`src/rtl/approx_mul_pkg.sv`:
```
// Shared types and helpers for the approximate half-adder-array multiplier.
// Optional error monitor in the top is enabled by APPROX_ERR_MON_EN.
package approx_mul_pkg;

    typedef enum logic {
        CELL_HA = 1'b0,
        CELL_OR = 1'b1
    } cell_mode_e;

    function automatic int pair_count(input int w);
        return w / 2;
    endfunction

    // Columns strictly below the threshold drop their carry and keep only the OR.
    function automatic cell_mode_e cell_mode(input int g, input int k);
        return (g < k) ? CELL_OR : CELL_HA;
    endfunction

endpackage

```
`src/rtl/approx_ha_mul_pipe_pair.sv`:
```
// One HA array compressing partial-product rows 2i and 2i+1 into a sum
// vector t (weight BASE) and a carry vector b_vec (weight BASE+2).
module approx_ha_pair
    import approx_mul_pkg::*;
#(
    parameter int W    = 8,
    parameter int KW   = $clog2(2 * W),
    parameter int BASE = 0
) (
    input  logic [W-1:0]  row_a,
    input  logic [W-1:0]  row_b,
    input  logic [KW-1:0] cfg_k,
    output logic [W:0]    t,
    output logic [W-2:0]  b_vec
);

    always_comb begin
        t        = '0;
        b_vec    = '0;
        t[0]     = row_a[0];
        for (int j = 1; j < W; j++) begin
            if (cell_mode(BASE + j, int'(cfg_k)) == CELL_OR) begin
                t[j] = row_a[j] | row_b[j-1];
            end else begin
                t[j] = row_a[j] ^ row_b[j-1];
                // The top column's carry extends t rather than b_vec.
                if (j < W - 1) b_vec[j-1] = row_a[j] & row_b[j-1];
                else           t[W]       = row_a[j] & row_b[j-1];
            end
        end
        b_vec[W-2] = row_b[W-1];
    end

endmodule

```
`src/rtl/approx_ha_mul_pipe.sv`:
```
// Two-stage elastic approximate multiplier: S1 registers the HA-array outputs,
// S2 sums them into p. APPROX_ERR_MON_EN adds an accumulated-error monitor.
module approx_ha_mul_pipe
    import approx_mul_pkg::*;
#(
    parameter int W  = 8,
    parameter int KW = $clog2(2 * W)
) (
    input  logic            clk,
    input  logic            rst_n,
    input  logic            in_valid,
    output logic            in_ready,
    input  logic [W-1:0]    x,
    input  logic [W-1:0]    y,
    input  logic [KW-1:0]   cfg_k,
    output logic            out_valid,
    input  logic            out_ready,
    output logic [2*W-1:0]  p
`ifdef APPROX_ERR_MON_EN
    ,
    input  logic            err_clr,
    output logic [31:0]     err_acc
`endif
);

    localparam int NP = pair_count(W);
    localparam int PW = 2 * W;

    logic [W:0]   t_c  [NP];
    logic [W-2:0] b_c  [NP];
    logic [W:0]   s1_t [NP];
    logic [W-2:0] s1_b [NP];
    logic         s1_v;
    logic         s1_adv, s2_adv, in_xfer;
    logic [PW-1:0] sum_c;

    for (genvar i = 0; i < NP; i++) begin : g_pair
        approx_ha_pair #(
            .W    (W),
            .KW   (KW),
            .BASE (2 * i)
        ) u_pair (
            .row_a (y & {W{x[2*i]}}),
            .row_b (y & {W{x[2*i+1]}}),
            .cfg_k (cfg_k),
            .t     (t_c[i]),
            .b_vec (b_c[i])
        );
    end

    assign s2_adv   = !out_valid || out_ready;
    assign s1_adv   = !s1_v || s2_adv;
    assign in_ready = s1_adv;
    assign in_xfer  = in_valid && in_ready;

    always_comb begin
        sum_c = '0;
        for (int i = 0; i < NP; i++) begin
            sum_c = sum_c + (PW'(s1_t[i]) << (2 * i)) + (PW'(s1_b[i]) << (2 * i + 2));
        end
    end

    always_ff @(posedge clk or negedge rst_n) begin
        if (!rst_n) begin
            s1_v      <= 1'b0;
            out_valid <= 1'b0;
            p         <= '0;
            for (int i = 0; i < NP; i++) begin
                s1_t[i] <= '0;
                s1_b[i] <= '0;
            end
        end else begin
            if (s1_adv) s1_v <= in_valid;
            if (in_xfer) begin
                for (int i = 0; i < NP; i++) begin
                    s1_t[i] <= t_c[i];
                    s1_b[i] <= b_c[i];
                end
            end
            if (s2_adv) begin
                out_valid <= s1_v;
                if (s1_v) p <= sum_c;
            end
        end
    end

`ifdef APPROX_ERR_MON_EN
    logic [PW-1:0] s1_exact, s2_exact, err_diff;
    logic [32:0]   err_sum;

    assign err_diff = s2_exact - p;
    assign err_sum  = {1'b0, err_acc} + 33'(err_diff);

    always_ff @(posedge clk or negedge rst_n) begin
        if (!rst_n) begin
            s1_exact <= '0;
            s2_exact <= '0;
            err_acc  <= '0;
        end else begin
            if (in_xfer)          s1_exact <= PW'(x) * PW'(y);
            if (s2_adv && s1_v)   s2_exact <= s1_exact;
            if (err_clr)                     err_acc <= '0;
            else if (out_valid && out_ready) err_acc <= err_sum[32] ? '1 : err_sum[31:0];
        end
    end
`endif

endmodule

```
`config.mk`:
```
export PLATFORM = ihp-sg13g2
export DESIGN_NAME = approx_ha_mul_pipe
export DESIGN_NICKNAME = d
export VERILOG_FILES = /design/src/rtl/approx_mul_pkg.sv /design/src/rtl/approx_ha_mul_pipe_pair.sv /design/src/rtl/approx_ha_mul_pipe.sv
export SDC_FILE = /design/constraint.sdc
export NUM_CORES = 1
export LEC_CHECK = 0
export ABC_AREA = 1
export BUFFER_PORTS_ARGS = -buffer_cell sg13g2_buf_2
export CAP_MARGIN = 20
export CORE_ASPECT_RATIO = 0.6
export CORE_MARGIN = 22
export CORE_UTILIZATION = 35
export CTS_CLUSTER_DIAMETER = 80
export CTS_CLUSTER_SIZE = 7
export DETAILED_ROUTE_END_ITERATION = 10
export GPL_TIMING_DRIVEN = 0
export PLACE_DENSITY = 0.48
export SETUP_SLACK_MARGIN = 0.2
export SYNTH_ARGS = -nofsm -noshare
export SYNTH_HDL_FRONTEND = slang
export SYNTH_SLANG_ARGS = --single-unit
```
`constraint.sdc`:
```
create_clock -name clk -period 2.2 [get_ports clk]
set_input_delay 0 -clock clk [delete_from_list [all_inputs] [get_ports clk]]
set_output_delay 0 -clock clk [all_outputs]
set_load 0.02 [all_outputs]
```
==> results of run 1 <==
## logic make-up (layout without fill, tap and decap cells)
logic type	Yosys count	count (layout)	synth area share
flops	82	82	0.394
xor+xnor	58	58	0.0825
simple gates	371	371	0.298
compound gates	153	153	0.140
buf+inv	149	291	0.0852
## sequential cells by signal (all words and copies together) (netlist names)
name and flops:
s1_t 36, p 16, out_valid 1, s1_v 1, s1_b 28
## per-layer routing
layer   vias up  share of wire
Metal5        -         0.0058
Metal4       13          0.026
Metal3      127           0.50
Metal2     2444           0.47
Metal1     2903              -
## placed cells by master, fill, tap and decap left out, drive strengths merged
cell type / count
nand3: 51
o21ai: 65
dfrbpq: 82
xnor2: 35
nor2b: 11
inv: 142
dlygate4sd3: 6
nand2b: 18
nor2: 58
nand3b: 1
and2: 4
nor3: 18
buf: 143
nor4: 5
or2: 2
a21oi: 83
a21o: 5
nand2: 203
xor2: 23
## repair_timing
item                       CTS  global route
hold buffers                 6             0
hold endpoints to repair     5             0
setup endpoints to repair    6             8
gates resized for setup      4             1
setup buffers               33            10
pin swaps                   11             7
## worst max-delay path, stage by stage (launching register included)
cell	delay, ps
dfrbpq_2	190
xnor2_1	120
buf_1	80
buf_1	60
o21ai_1	140
xor2_1	180
xor2_1	130
buf_2	110
xnor2_1	110
xor2_1	210
xor2_1	190
xor2_1	170
buf_1	110
buf_1	80
buf_1	70
buf_1	60
buf_1	60
buf_1	70
xnor2_1	90
a21oi_1	60
## how the worst min path moves through the flow
stage                           end  cells after the start
after floorplan           out_valid                      0
after CTS                  s1_t[24]                      5
after global placement    out_valid                      4
after detailed placement       p[1]                      1
final                      s1_t[24]                      5
after global routing        s1_t[0]                      3
## area by class of cell
cell class / instances / share of cell area
Clock inverter: 14 / 0.00637
Sequential cell: 82 / 0.336
Buffer: 21 / 0.0127
Clock buffer: 17 / 0.0626
Multi-Input combinational cell: 582 / 0.445
Timing Repair Buffer: 111 / 0.0775
Inverter: 128 / 0.0599
## stage by stage
| stage | cells | power, mW | hold slack (ps) | instance area, um^2 |
|---|---|---|---|---|
| after floorplan | 813 | 4.71 | 97.0 | 10200 |
| after global placement | 846 | 5.40 | 225 | 10500 |
| after detailed placement | 875 | 5.47 | 259 | 10700 |
| after CTS | 945 | 7.48 | 13.6 | 11900 |
| after global routing | 955 | 8.13 | 37.3 | 12000 |
| final | 955 | 7.57 | 28.4 | 12000 |
## report_power, final
| part | internal [mW] | switching (mW) | total (mW) |
|---|---|---|---|
| Clock | 1.11 | 0.538 | 1.65 |
| Combinational | 1.42 | 1.97 | 3.39 |
| Sequential | 2.42 | 0.114 | 2.54 |
| Total | 4.95 | 2.62 | 7.57 |
==> impl_results.md, run 1 <==
- F_max: around 0.41 GHz
- Num CTS Buffers: 17
- Worst flop-to-flop path endpoint: p[10]
- VDD IR max: roughly 16000 uV
- R2R setup slack: -220 ps
- TNS Setup: -934 ps
- Area of the multi-input gates: approximately 5300 um^2
- Gr ovfl total: 0
- Synthesized instance count: 813
- Slew @ Worst Pin: about 320 ps
- CTS H-tree lvls: 4
- Fin nets: approximately 970
- Die width: between 200 and 300 um
- FF/Latch Area: roughly 4000 um^2
- Yosys reg bits: 82
- FF-to-FF path depth: 19
- Routed wire length: between 20000 and 30000 um
- Area Growth Syn to Fin: 17.3%
- Clk buf depth: 2
- Ports: 42
- CTS tree: built
- Metal4 routed WL: between 600 and 700 um
- Diodes inserted: 0
- Cell Area, Synth: slightly above 10000 um^2
- Final Core Density: 0.423
- Worst r2r src: s1_t[3]
- Fill count: roughly 1800
- Gr usage total: 0.0748
- Slew Limit Fails: 0
- Synthesized area per cell: ~13 um^2
- Initial Util: 0.361
- Antenna viol nets, final: 0
- Post-place setup slack: -279 ps
- WL per Instance: approximately 27 um
- Synth cell count leaders: 175 x nand2_1, 117 x inv_1, 82 x dfrbpq_1, 79 x a21oi_1, 65 x o21ai_1
- Vias per cell: 5.75
- Grt Metal3 use: 0.138
- Seq/Total Area, Yosys: 0.394
- Max-Cap Viols: 0
- Setup crit start: s1_t[3]
- CP Capture Point: p[10]
- Maximum number of pins on one net before global-route repair: 17
- Final worst slack: -225 ps
- Rows: 34
- DRC: 0
- Unique cell type count in the Yosys netlist: 23
- Hold_sp: x[2]
- Crit Path Class: register to register
- Vias in the first global route: approximately 5800
- Violated checks: max-fanout violations, negative setup slack
- Share of the synthesized area in the top cell type: 0.394
- Clk Latency, worst-skew pair: 300 ps
- Metal4 Resource Use GR: 0.0000941
- Fin crit period: roughly 2400 ps
- Leakage: around 1100 nW
- DIE AREA: around 47000 um^2
- WL Metal2: roughly 12000 um
- Count leader, synth: nand2_1
- Metal3 wire length: ~13000 um
- Ys flop type: dfrbpq_1
- Drt initial violations: 268
- Post-synth top area cell: dfrbpq_1
- Ys Warns: 1
- Metal2 Use GR: 0.162
- Placer Congestion: 0.521
- PwrDens: about 630 nW/um^2
- Hold/Removal Path Class: input pin to register
- Core Region: ~28000 um^2
- Max-slew headroom: 0.874
- Root buf cell: buf_8
- DR vias: approximately 5500
- N_taps: 0
- Pins over their fanout limit: 1
- Final setup viols: 6
- Port bufs: 33
- DP HPWL: ~21000 um
- Post-Syn Nets: roughly 840
- Initial antenna violation count: 0
- First-pass GRT wire length: about 39000 um
- Final Skew: about 7.4 ps
- Required @ worst endpoint: 2370 ps
- Most used routing layer: Metal2
- Initial DRT Pass Iterations: 4
- CP Capture Type: register
- Crit-path max FO: 2
- Clock transition at the registers of the reported paths: roughly 30 ps
- Proportion of layout cells with a drive suffix above 1: 0.113
- Period utilization: 1.10
- Worst path arrival time: ~2600 ps
- Outcome: complete, but fails checks
- Final Hold Vio Count: 0
- RSZ-0062 raised after global routing: yes
- CTS Sinks: 82
- Critical path launch point type: register
- Die H: roughly 180 um
- Synth area leaders: dfrbpq_1 39%, nand2_1 12%, a21oi_1 7.0%, inv_1 6.2%, o21ai_1 5.8%
Power figures use the tool's default switching activity.
==> run 2, diff against run 1 <==
--- a/config.mk
+++ b/config.mk
@@ -5,7 +5,6 @@
 export SDC_FILE = /design/constraint.sdc
 export NUM_CORES = 1
 export LEC_CHECK = 0
-export ABC_AREA = 1
 export BUFFER_PORTS_ARGS = -buffer_cell sg13g2_buf_2
 export CAP_MARGIN = 20
 export CORE_ASPECT_RATIO = 0.6
@@ -15,6 +14,7 @@
 export CTS_CLUSTER_SIZE = 7
 export DETAILED_ROUTE_END_ITERATION = 10
 export GPL_TIMING_DRIVEN = 0
+export MAX_ROUTING_LAYER = Metal4
 export PLACE_DENSITY = 0.48
 export SETUP_SLACK_MARGIN = 0.2
 export SYNTH_ARGS = -nofsm -noshare
==> run 2 against run 1 <==
The run still ends with max-fanout violations, negative setup slack unresolved. Setup slack worse by 120 ps. Cell count rose by 2.2%. Clock skew fell by 0.94 ps. Synthesized area rose by 8.9%. Synthesized cell count fell by 3.8%. Power shrank 12%. Hold slack got worse by 8.9 ps. Largest cell class unchanged. Largest power group unchanged. Highest routed layer is now Metal4.
==> impl_results.md, run 2 <==
- Final Hold Vio Count: 0
- Fin nets: roughly 990
- FF/Latch Area: 4020 um^2
- Diodes inserted: 0
- Area Growth Syn to Fin: 21.0%
- DR vias: about 6300
- Cell Area, Synth: between 10000 and 15000 um^2
- Final worst slack: -346 ps
- Outcome: complete, but fails checks
- VDD IR max: 13000 uV
- Ys Warns: 1
- DIE AREA: approximately 50000 um^2
- Routed wire length: ~29000 um
- Final setup viols: 7
- Synth cell count leaders: 85 x nand2_1, 82 x dfrbpq_1, 76 x xnor2_1, 67 x o21ai_1, 65 x nor3_1
- Post-Syn Nets: between 800 and 900
- Drt initial violations: approximately 380
- Leakage: between 1000 and 1500 nW
- Fill count: ~2000
- Proportion of layout cells with a drive suffix above 1: 0.101
- Required @ worst endpoint: ~2400 ps
- Seq/Total Area, Yosys: 0.362
- Design area: roughly 13000 um^2
- Period utilization: 1.16
- Num CTS Buffers: 17
- Most frequent cells in the layout: 161 x buf_1, 83 x nand2_1, 78 x dfrbpq_1
- Initial DRT Pass Iterations: 5
- Most flops, register: s1_t
- Vias in the first global route: between 6000 and 7000
- First-pass GRT wire length: 43600 um
- Root buf cell: buf_8
- Initial Util: 0.355
- Core Region: between 30000 and 40000 um^2
- Clk buf depth: 2
- Die width: between 200 and 300 um
- Max-slew headroom: 0.862
- CP Capture Type: register
- Ys flop type: dfrbpq_1
- Share of the synthesized area in the top cell type: 0.362
- Slew @ Worst Pin: 345 ps
- Final hold slack: between 15 and 20 ps
- Critical path launch point type: register
- Synth area leaders: dfrbpq_1 36%, xnor2_1 9.9%, nand2_1 5.6%, o21ai_1 5.5%, nor3_1 5.3%
- CTS tree: built
- Worst path arrival time: ~2700 ps
- Die H: approximately 180 um
- Vias per cell: 6.41
- Clk Latency, worst-skew pair: ~300 ps
- CTS H-tree lvls: 4
- Count leader, synth: nand2_1
- Synthesized instance count: 782
- Area of the multi-input gates: between 6000 and 7000 um^2
- Initial antenna violation count: 0
- Post-synth top area cell: dfrbpq_1
- Slew Limit Fails: 0
- Pwr Total: ~6.7 mW
- CP Cell Sequence: a21o_1 -> nor2b_2 -> xnor2_1 -> xnor2_1 -> buf_2 -> buf_2 -> buf_1 -> and3_1 -> or3_1 -> buf_8 -> nor2_2 -> nor3_2 -> a221oi_1 -> nand3_1 -> a221oi_1 -> buf_4 -> mux2_1 -> nand2_1
- DP HPWL: around 23000 um
- Antenna viol nets, final: 0
- Final Skew: roughly 6.5 ps
- Hold/Removal Path Class: input pin to register
- Synthesized area per cell: 14.2 um^2
- Ports: 42
- Crit-path max FO: 4
- Biggest regs: s1_t x36, s1_b x28, p x16
- WL per Instance: a little under 30 um
- Gr usage total: 0.105
- Crit Path Class: register to register
- DP Area: 11700 um^2
- Max-Cap Viols: 0
- RSZ-0062 raised after global routing: yes
- Maximum number of pins on one net before global-route repair: 17
- Final Core Density: 0.430
- Critical path's slowest cell: dfrbpq_1
- Gr ovfl total: 0
- Placer Congestion: between 0.6 and 0.7
- N_taps: 0
- Unique cell type count in the Yosys netlist: 32
- Yosys reg bits: between 80 and 90
- Rows: 36
- DRC: 0
- Clock transition at the registers of the reported paths: roughly 30 ps
- F_max: around 0.4 GHz
- Violated checks: max-fanout violations, negative setup slack
- Fin crit period: between 2000 and 3000 ps
- Most common cell after layout, fill and taps aside: buf_1
- CTS Sinks: between 80 and 90
- Pins over their fanout limit: 1
- PwrDens: 498 nW/um^2
- Max reg flops: 36
- Port bufs: 25
- Max stage delay on crit path: roughly 250 ps
## run 2: worst max-delay path, delay by kind of cell (launching register included)
kind	cells	cell delay, ps
DFF	1	250
xor gates and xnor gates	2	200
and+or+nand+nor	7	770
muxes	1	160
buffers and inverters	5	510
AOI/OAI and AO/OA	3	540
## run 2: final timing paths
check,from,to,slack [ps],depth (start not counted)
min in group asynchronous,rst_n,s1_t[27],140,2
max reg2reg,s1_t[11],p[15],-350,18
min reg2reg,p[5],p[5],280,2
min,x[7],s1_t[5],20,4
max in group asynchronous,rst_n,s1_t[32],1470,4
max,s1_t[11],p[15],-350,18
## run 2: area by class of cell
| type | count | area share |
|---|---|---|
| Buffer | 68 | 0.0416 |
| Sequential cell | 82 | 0.299 |
| Clock inverter | 14 | 0.00567 |
| Clock buffer | 18 | 0.0563 |
| Multi-Input combinational cell | 612 | 0.486 |
| Inverter | 20 | 0.00823 |
| Timing Repair Buffer | 162 | 0.103 |
## run 2: cells by family (layout without fill, tap and decap cells)
| group | after synthesis | count (layout) | share of synthesized area |
|---|---|---|---|
| muxes | 30 | 30 | 0.0490 |
| xor gates and xnor gates | 94 | 94 | 0.123 |
| and+or+nand+nor | 294 | 294 | 0.226 |
| AOI/OAI and AO/OA | 194 | 194 | 0.185 |
| buffers and inverters | 88 | 282 | 0.0554 |
| DFF | 82 | 82 | 0.362 |
## run 2: power breakdown
part	internal [mW]	switching, mW
logic	1.22	1.41
clock network	1.11	0.531
registers	2.31	0.105
## run 2: metrics by stage
step	setup WS (ps)	cells	TNS, ps
floorplan	-33.0	782	-41.1
global placement	-630	807	-2670
detailed placement	-641	854	-2930
CTS	-286	958	-1350
global route	-592	976	-3440
finish	-346	976	-1920
## run 2: layer usage
layer | GRT usage | wire length [um] | vias to the layer above
Metal1 | - | - | 3157
Metal2 | 0.172 | 13600 | 2863
Metal3 | 0.134 | 14200 | 239
Metal4 | 0.000523 | 1280 | 0
Metal5 | - | 0 | -
## run 2: what timing repair did
action	in CTS	in global routing
setup endpoints to repair	8	9
setup buffers	63	18
pin swaps	40	36
hold buffers	9	0
endpoints found under the hold margin	9	0
gates resized for setup	15	17
==> run 3, diff against run 2 <==
--- a/config.mk
+++ b/config.mk
@@ -19,4 +19,5 @@
 export SETUP_SLACK_MARGIN = 0.2
 export SYNTH_ARGS = -nofsm -noshare
 export SYNTH_HDL_FRONTEND = slang
+export SYNTH_HIERARCHICAL = 1
 export SYNTH_SLANG_ARGS = --single-unit
==> run 3 against run 2 <==
The flow still finishes with violations (max-fanout violations, negative setup slack). Sequential power barely moved. Power grew 0.77%. Clock-buffer cell count unchanged. Highest routed layer unchanged. Utilization fell by 1.4 points.
==> impl_results.md, run 3 <==
- Hold/Removal Path Class: input pin to register
- Required @ worst endpoint: roughly 2400 ps
- Crit Path Class: register to register
- VDD IR max: 5360 uV
- First-pass GRT wire length: 42000 um
- Final Skew: approximately 7 ps
- Most flops, register: s1_t
- Synthesized instance count: just over 800
- Max-Cap Viols: 0
- Vias per cell: roughly 6.1
- Fill count: just over 2000
- DRC: 0
- Worst r2r src: s1_b[16]
- CP Capture Type: register
- DP HPWL: ~22000 um
- Die width: between 200 and 300 um
- Share of the synthesized area in the top cell type: 0.340
- Cell Area, Synth: around 12000 um^2
- Rows: 37
- Maximum number of pins on one net before global-route repair: 17
- Synth area leaders: dfrbpq_1 34%, mux2_1 11%, xnor2_1 8.6%, nor2_1 6.3%, and2_1 6.2%
- Ports: 42
- Clk buf depth: 2
- Synthesized area per cell: ~14 um^2
- RSZ-0062 raised after global routing: yes
- Slew Limit Fails: 0
- Final Core Density: 0.415
- Final setup viols: 4
- Port bufs: 25
- Critical path launch point type: register
- Seq/Total Area, Yosys: 0.340
- WL per Instance: about 29 um
- DR vias: 5901
- Count leader, synth: nor2_1
- Root buf cell: buf_8
- Worst path arrival time: between 2000 and 3000 ps
- Initial antenna violation count: 0
- Fin crit period: 2460 ps
- Hold_sp: cfg_k[0]
- Setup crit start: s1_b[16]
- FF-to-FF path depth: 15
- Post-place setup slack: -449 ps
- Antenna viol nets, final: 0
- Post-synth top area cell: dfrbpq_1
- F_max: between 0.4 and 0.5 GHz
- Gr ovfl total: 0
- Leakage: around 1300 nW
- Vias in the first global route: around 6200
- Yosys reg bits: just over 80
- Gr usage total: 0.0984
- Final Hold Vio Count: 0
- Ys flop type: dfrbpq_1
- Die H: around 190 um
- CP Capture Point: p[15]
- Violated checks: max-fanout violations, negative setup slack
- Initial Util: 0.357
- CTS Sinks: 82
- Most frequent cells in the layout: 130 x buf_1, 101 x nor2_1, 81 x and2_1
- Placer Congestion: approximately 0.63
- Synth cell count leaders: 102 x nor2_1, 82 x dfrbpq_1, 81 x and2_1, 79 x nand2_1, 71 x mux2_1
- Final non-filler cell total: 972
- Crit-path max FO: 5
- Core Region: between 30000 and 40000 um^2
- Proportion of layout cells with a drive suffix above 1: 0.107
- Fin nets: 983
- Outcome: complete, but fails checks
- PwrDens: ~500 nW/um^2
- CTS tree: built
- Clk Latency, worst-skew pair: around 300 ps
- Pins over their fanout limit: 1
- Drt initial violations: ~250
- Clock transition at the registers of the reported paths: 30 ps
- R2R setup slack: -260 ps
- Biggest regs: s1_t x36, s1_b x28, p x16
- Max reg flops: 36
- Slew @ Worst Pin: roughly 360 ps
- Pwr Total: a little under 7 mW
- Inst Count DP: between 800 and 900
- Max-slew headroom: 0.857
- Diodes inserted: 0
- Worst flop-to-flop path endpoint: p[15]
- Unique cell type count in the Yosys netlist: 38
- CTS H-tree lvls: 4
- Num CTS Buffers: 17
- TNS Setup: -812 ps
- Post-Syn Nets: 842
- Most common cell after layout, fill and taps aside: buf_1
- N_taps: 0
- Ys Warns: 7
- Routed wire length: around 28000 um
- DIE AREA: 52300 um^2
- Area Growth Syn to Fin: 16.5%
- Final worst slack: -258 ps
- Period utilization: 1.12
- Initial DRT Pass Iterations: 4
run 3: changes by cell type in the layout (fill, tap and decap cells not counted), sizes merged, moves of 8 or more:
cell,delta
a21o,-30
a21oi,+12
a22oi,-27
and2,+64
and3,+10
and4,+8
buf,-49
mux2,+44
nand3,-9
nor2,+57
nor3,-54
o21ai,-10
run 3: worst min-delay path by stage:
stage	end	cells after the start	slack [ps]
after floorplan	out_valid	0	100
after global placement	s1_v	2	180
after detailed placement	s1_v	2	190
after CTS	s1_b[1]	4	70
after global routing	s1_b[1]	4	90
final	s1_b[5]	4	100
run 3: cells by family (layout without fill, tap and decap cells):
| logic type | after synthesis | in the layout | synth area share |
|---|---|---|---|
| AND/OR/NAND/NOR | 364 | 364 | 0.271 |
| flip-flops | 82 | 82 | 0.340 |
| XOR/XNOR | 88 | 88 | 0.108 |
| multiplexers | 74 | 74 | 0.114 |
| AO/OA/AOI/OAI | 140 | 140 | 0.122 |
| buffers and inverters | 70 | 224 | 0.0435 |
run 3: layer usage:
metal / wire length (um) / vias to the layer above / GRT usage / part of all wire
Metal4: 525 / 0 / 0.00136 / 0.019
Metal3: 15400 / 94 / 0.142 / 0.55
Metal2: 11900 / 2675 / 0.138 / 0.43
Metal5: 0 / - / - / 0
Metal1: - / 3132 / - / -
run 3: power breakdown:
group	switching [mW]	total [mW]	internal, mW
clock network	0.546	1.66	1.11
registers	0.113	2.45	2.34
logic	1.42	2.63	1.20
run 3: cell type report:
| cell class | instances | area, um^2 | area share |
|---|---|---|---|
| plain buffers | 53 | 428 | 0.0312 |
| clock buffers | 18 | 757 | 0.0550 |
| clock inverters | 14 | 76.2 | 0.00554 |
| inverters | 17 | 98.0 | 0.00713 |
| multi-input cells | 666 | 7340 | 0.534 |
| flip-flops and latches | 82 | 4030 | 0.293 |
| repair buffers | 122 | 1010 | 0.0735 |
run 3: through the flow:
step | instance area, um^2 | hold WS (ps)
floorplan | 11800 | 96.8
global placement | 12000 | 177
detailed placement | 12400 | 191
CTS | 13500 | 73.2
global route | 13700 | 91.7
finish | 13700 | 95.5
run 3: critical path: stages (launching register included):
cell and delay (ps):
dfrbpq_2 210, xnor2_1 100, xnor2_1 160, buf_2 130, xnor2_1 100, xnor2_1 160
mux2_2 220, or3_1 160, a221oi_1 140, buf_2 120, nor3_2 40, or4_1 210
a221oi_1 230, o21ai_1 130, or4_1 200, nand3_1 40
run 3: repair_timing:
item | 4_1_cts | 5_1_grt
pin swaps | 25 | 27
gates resized for setup | 9 | 15
setup endpoints to repair | 8 | 8
hold buffers | 3 | 0
hold endpoints to repair | 2 | 0
setup buffers | 31 | 20
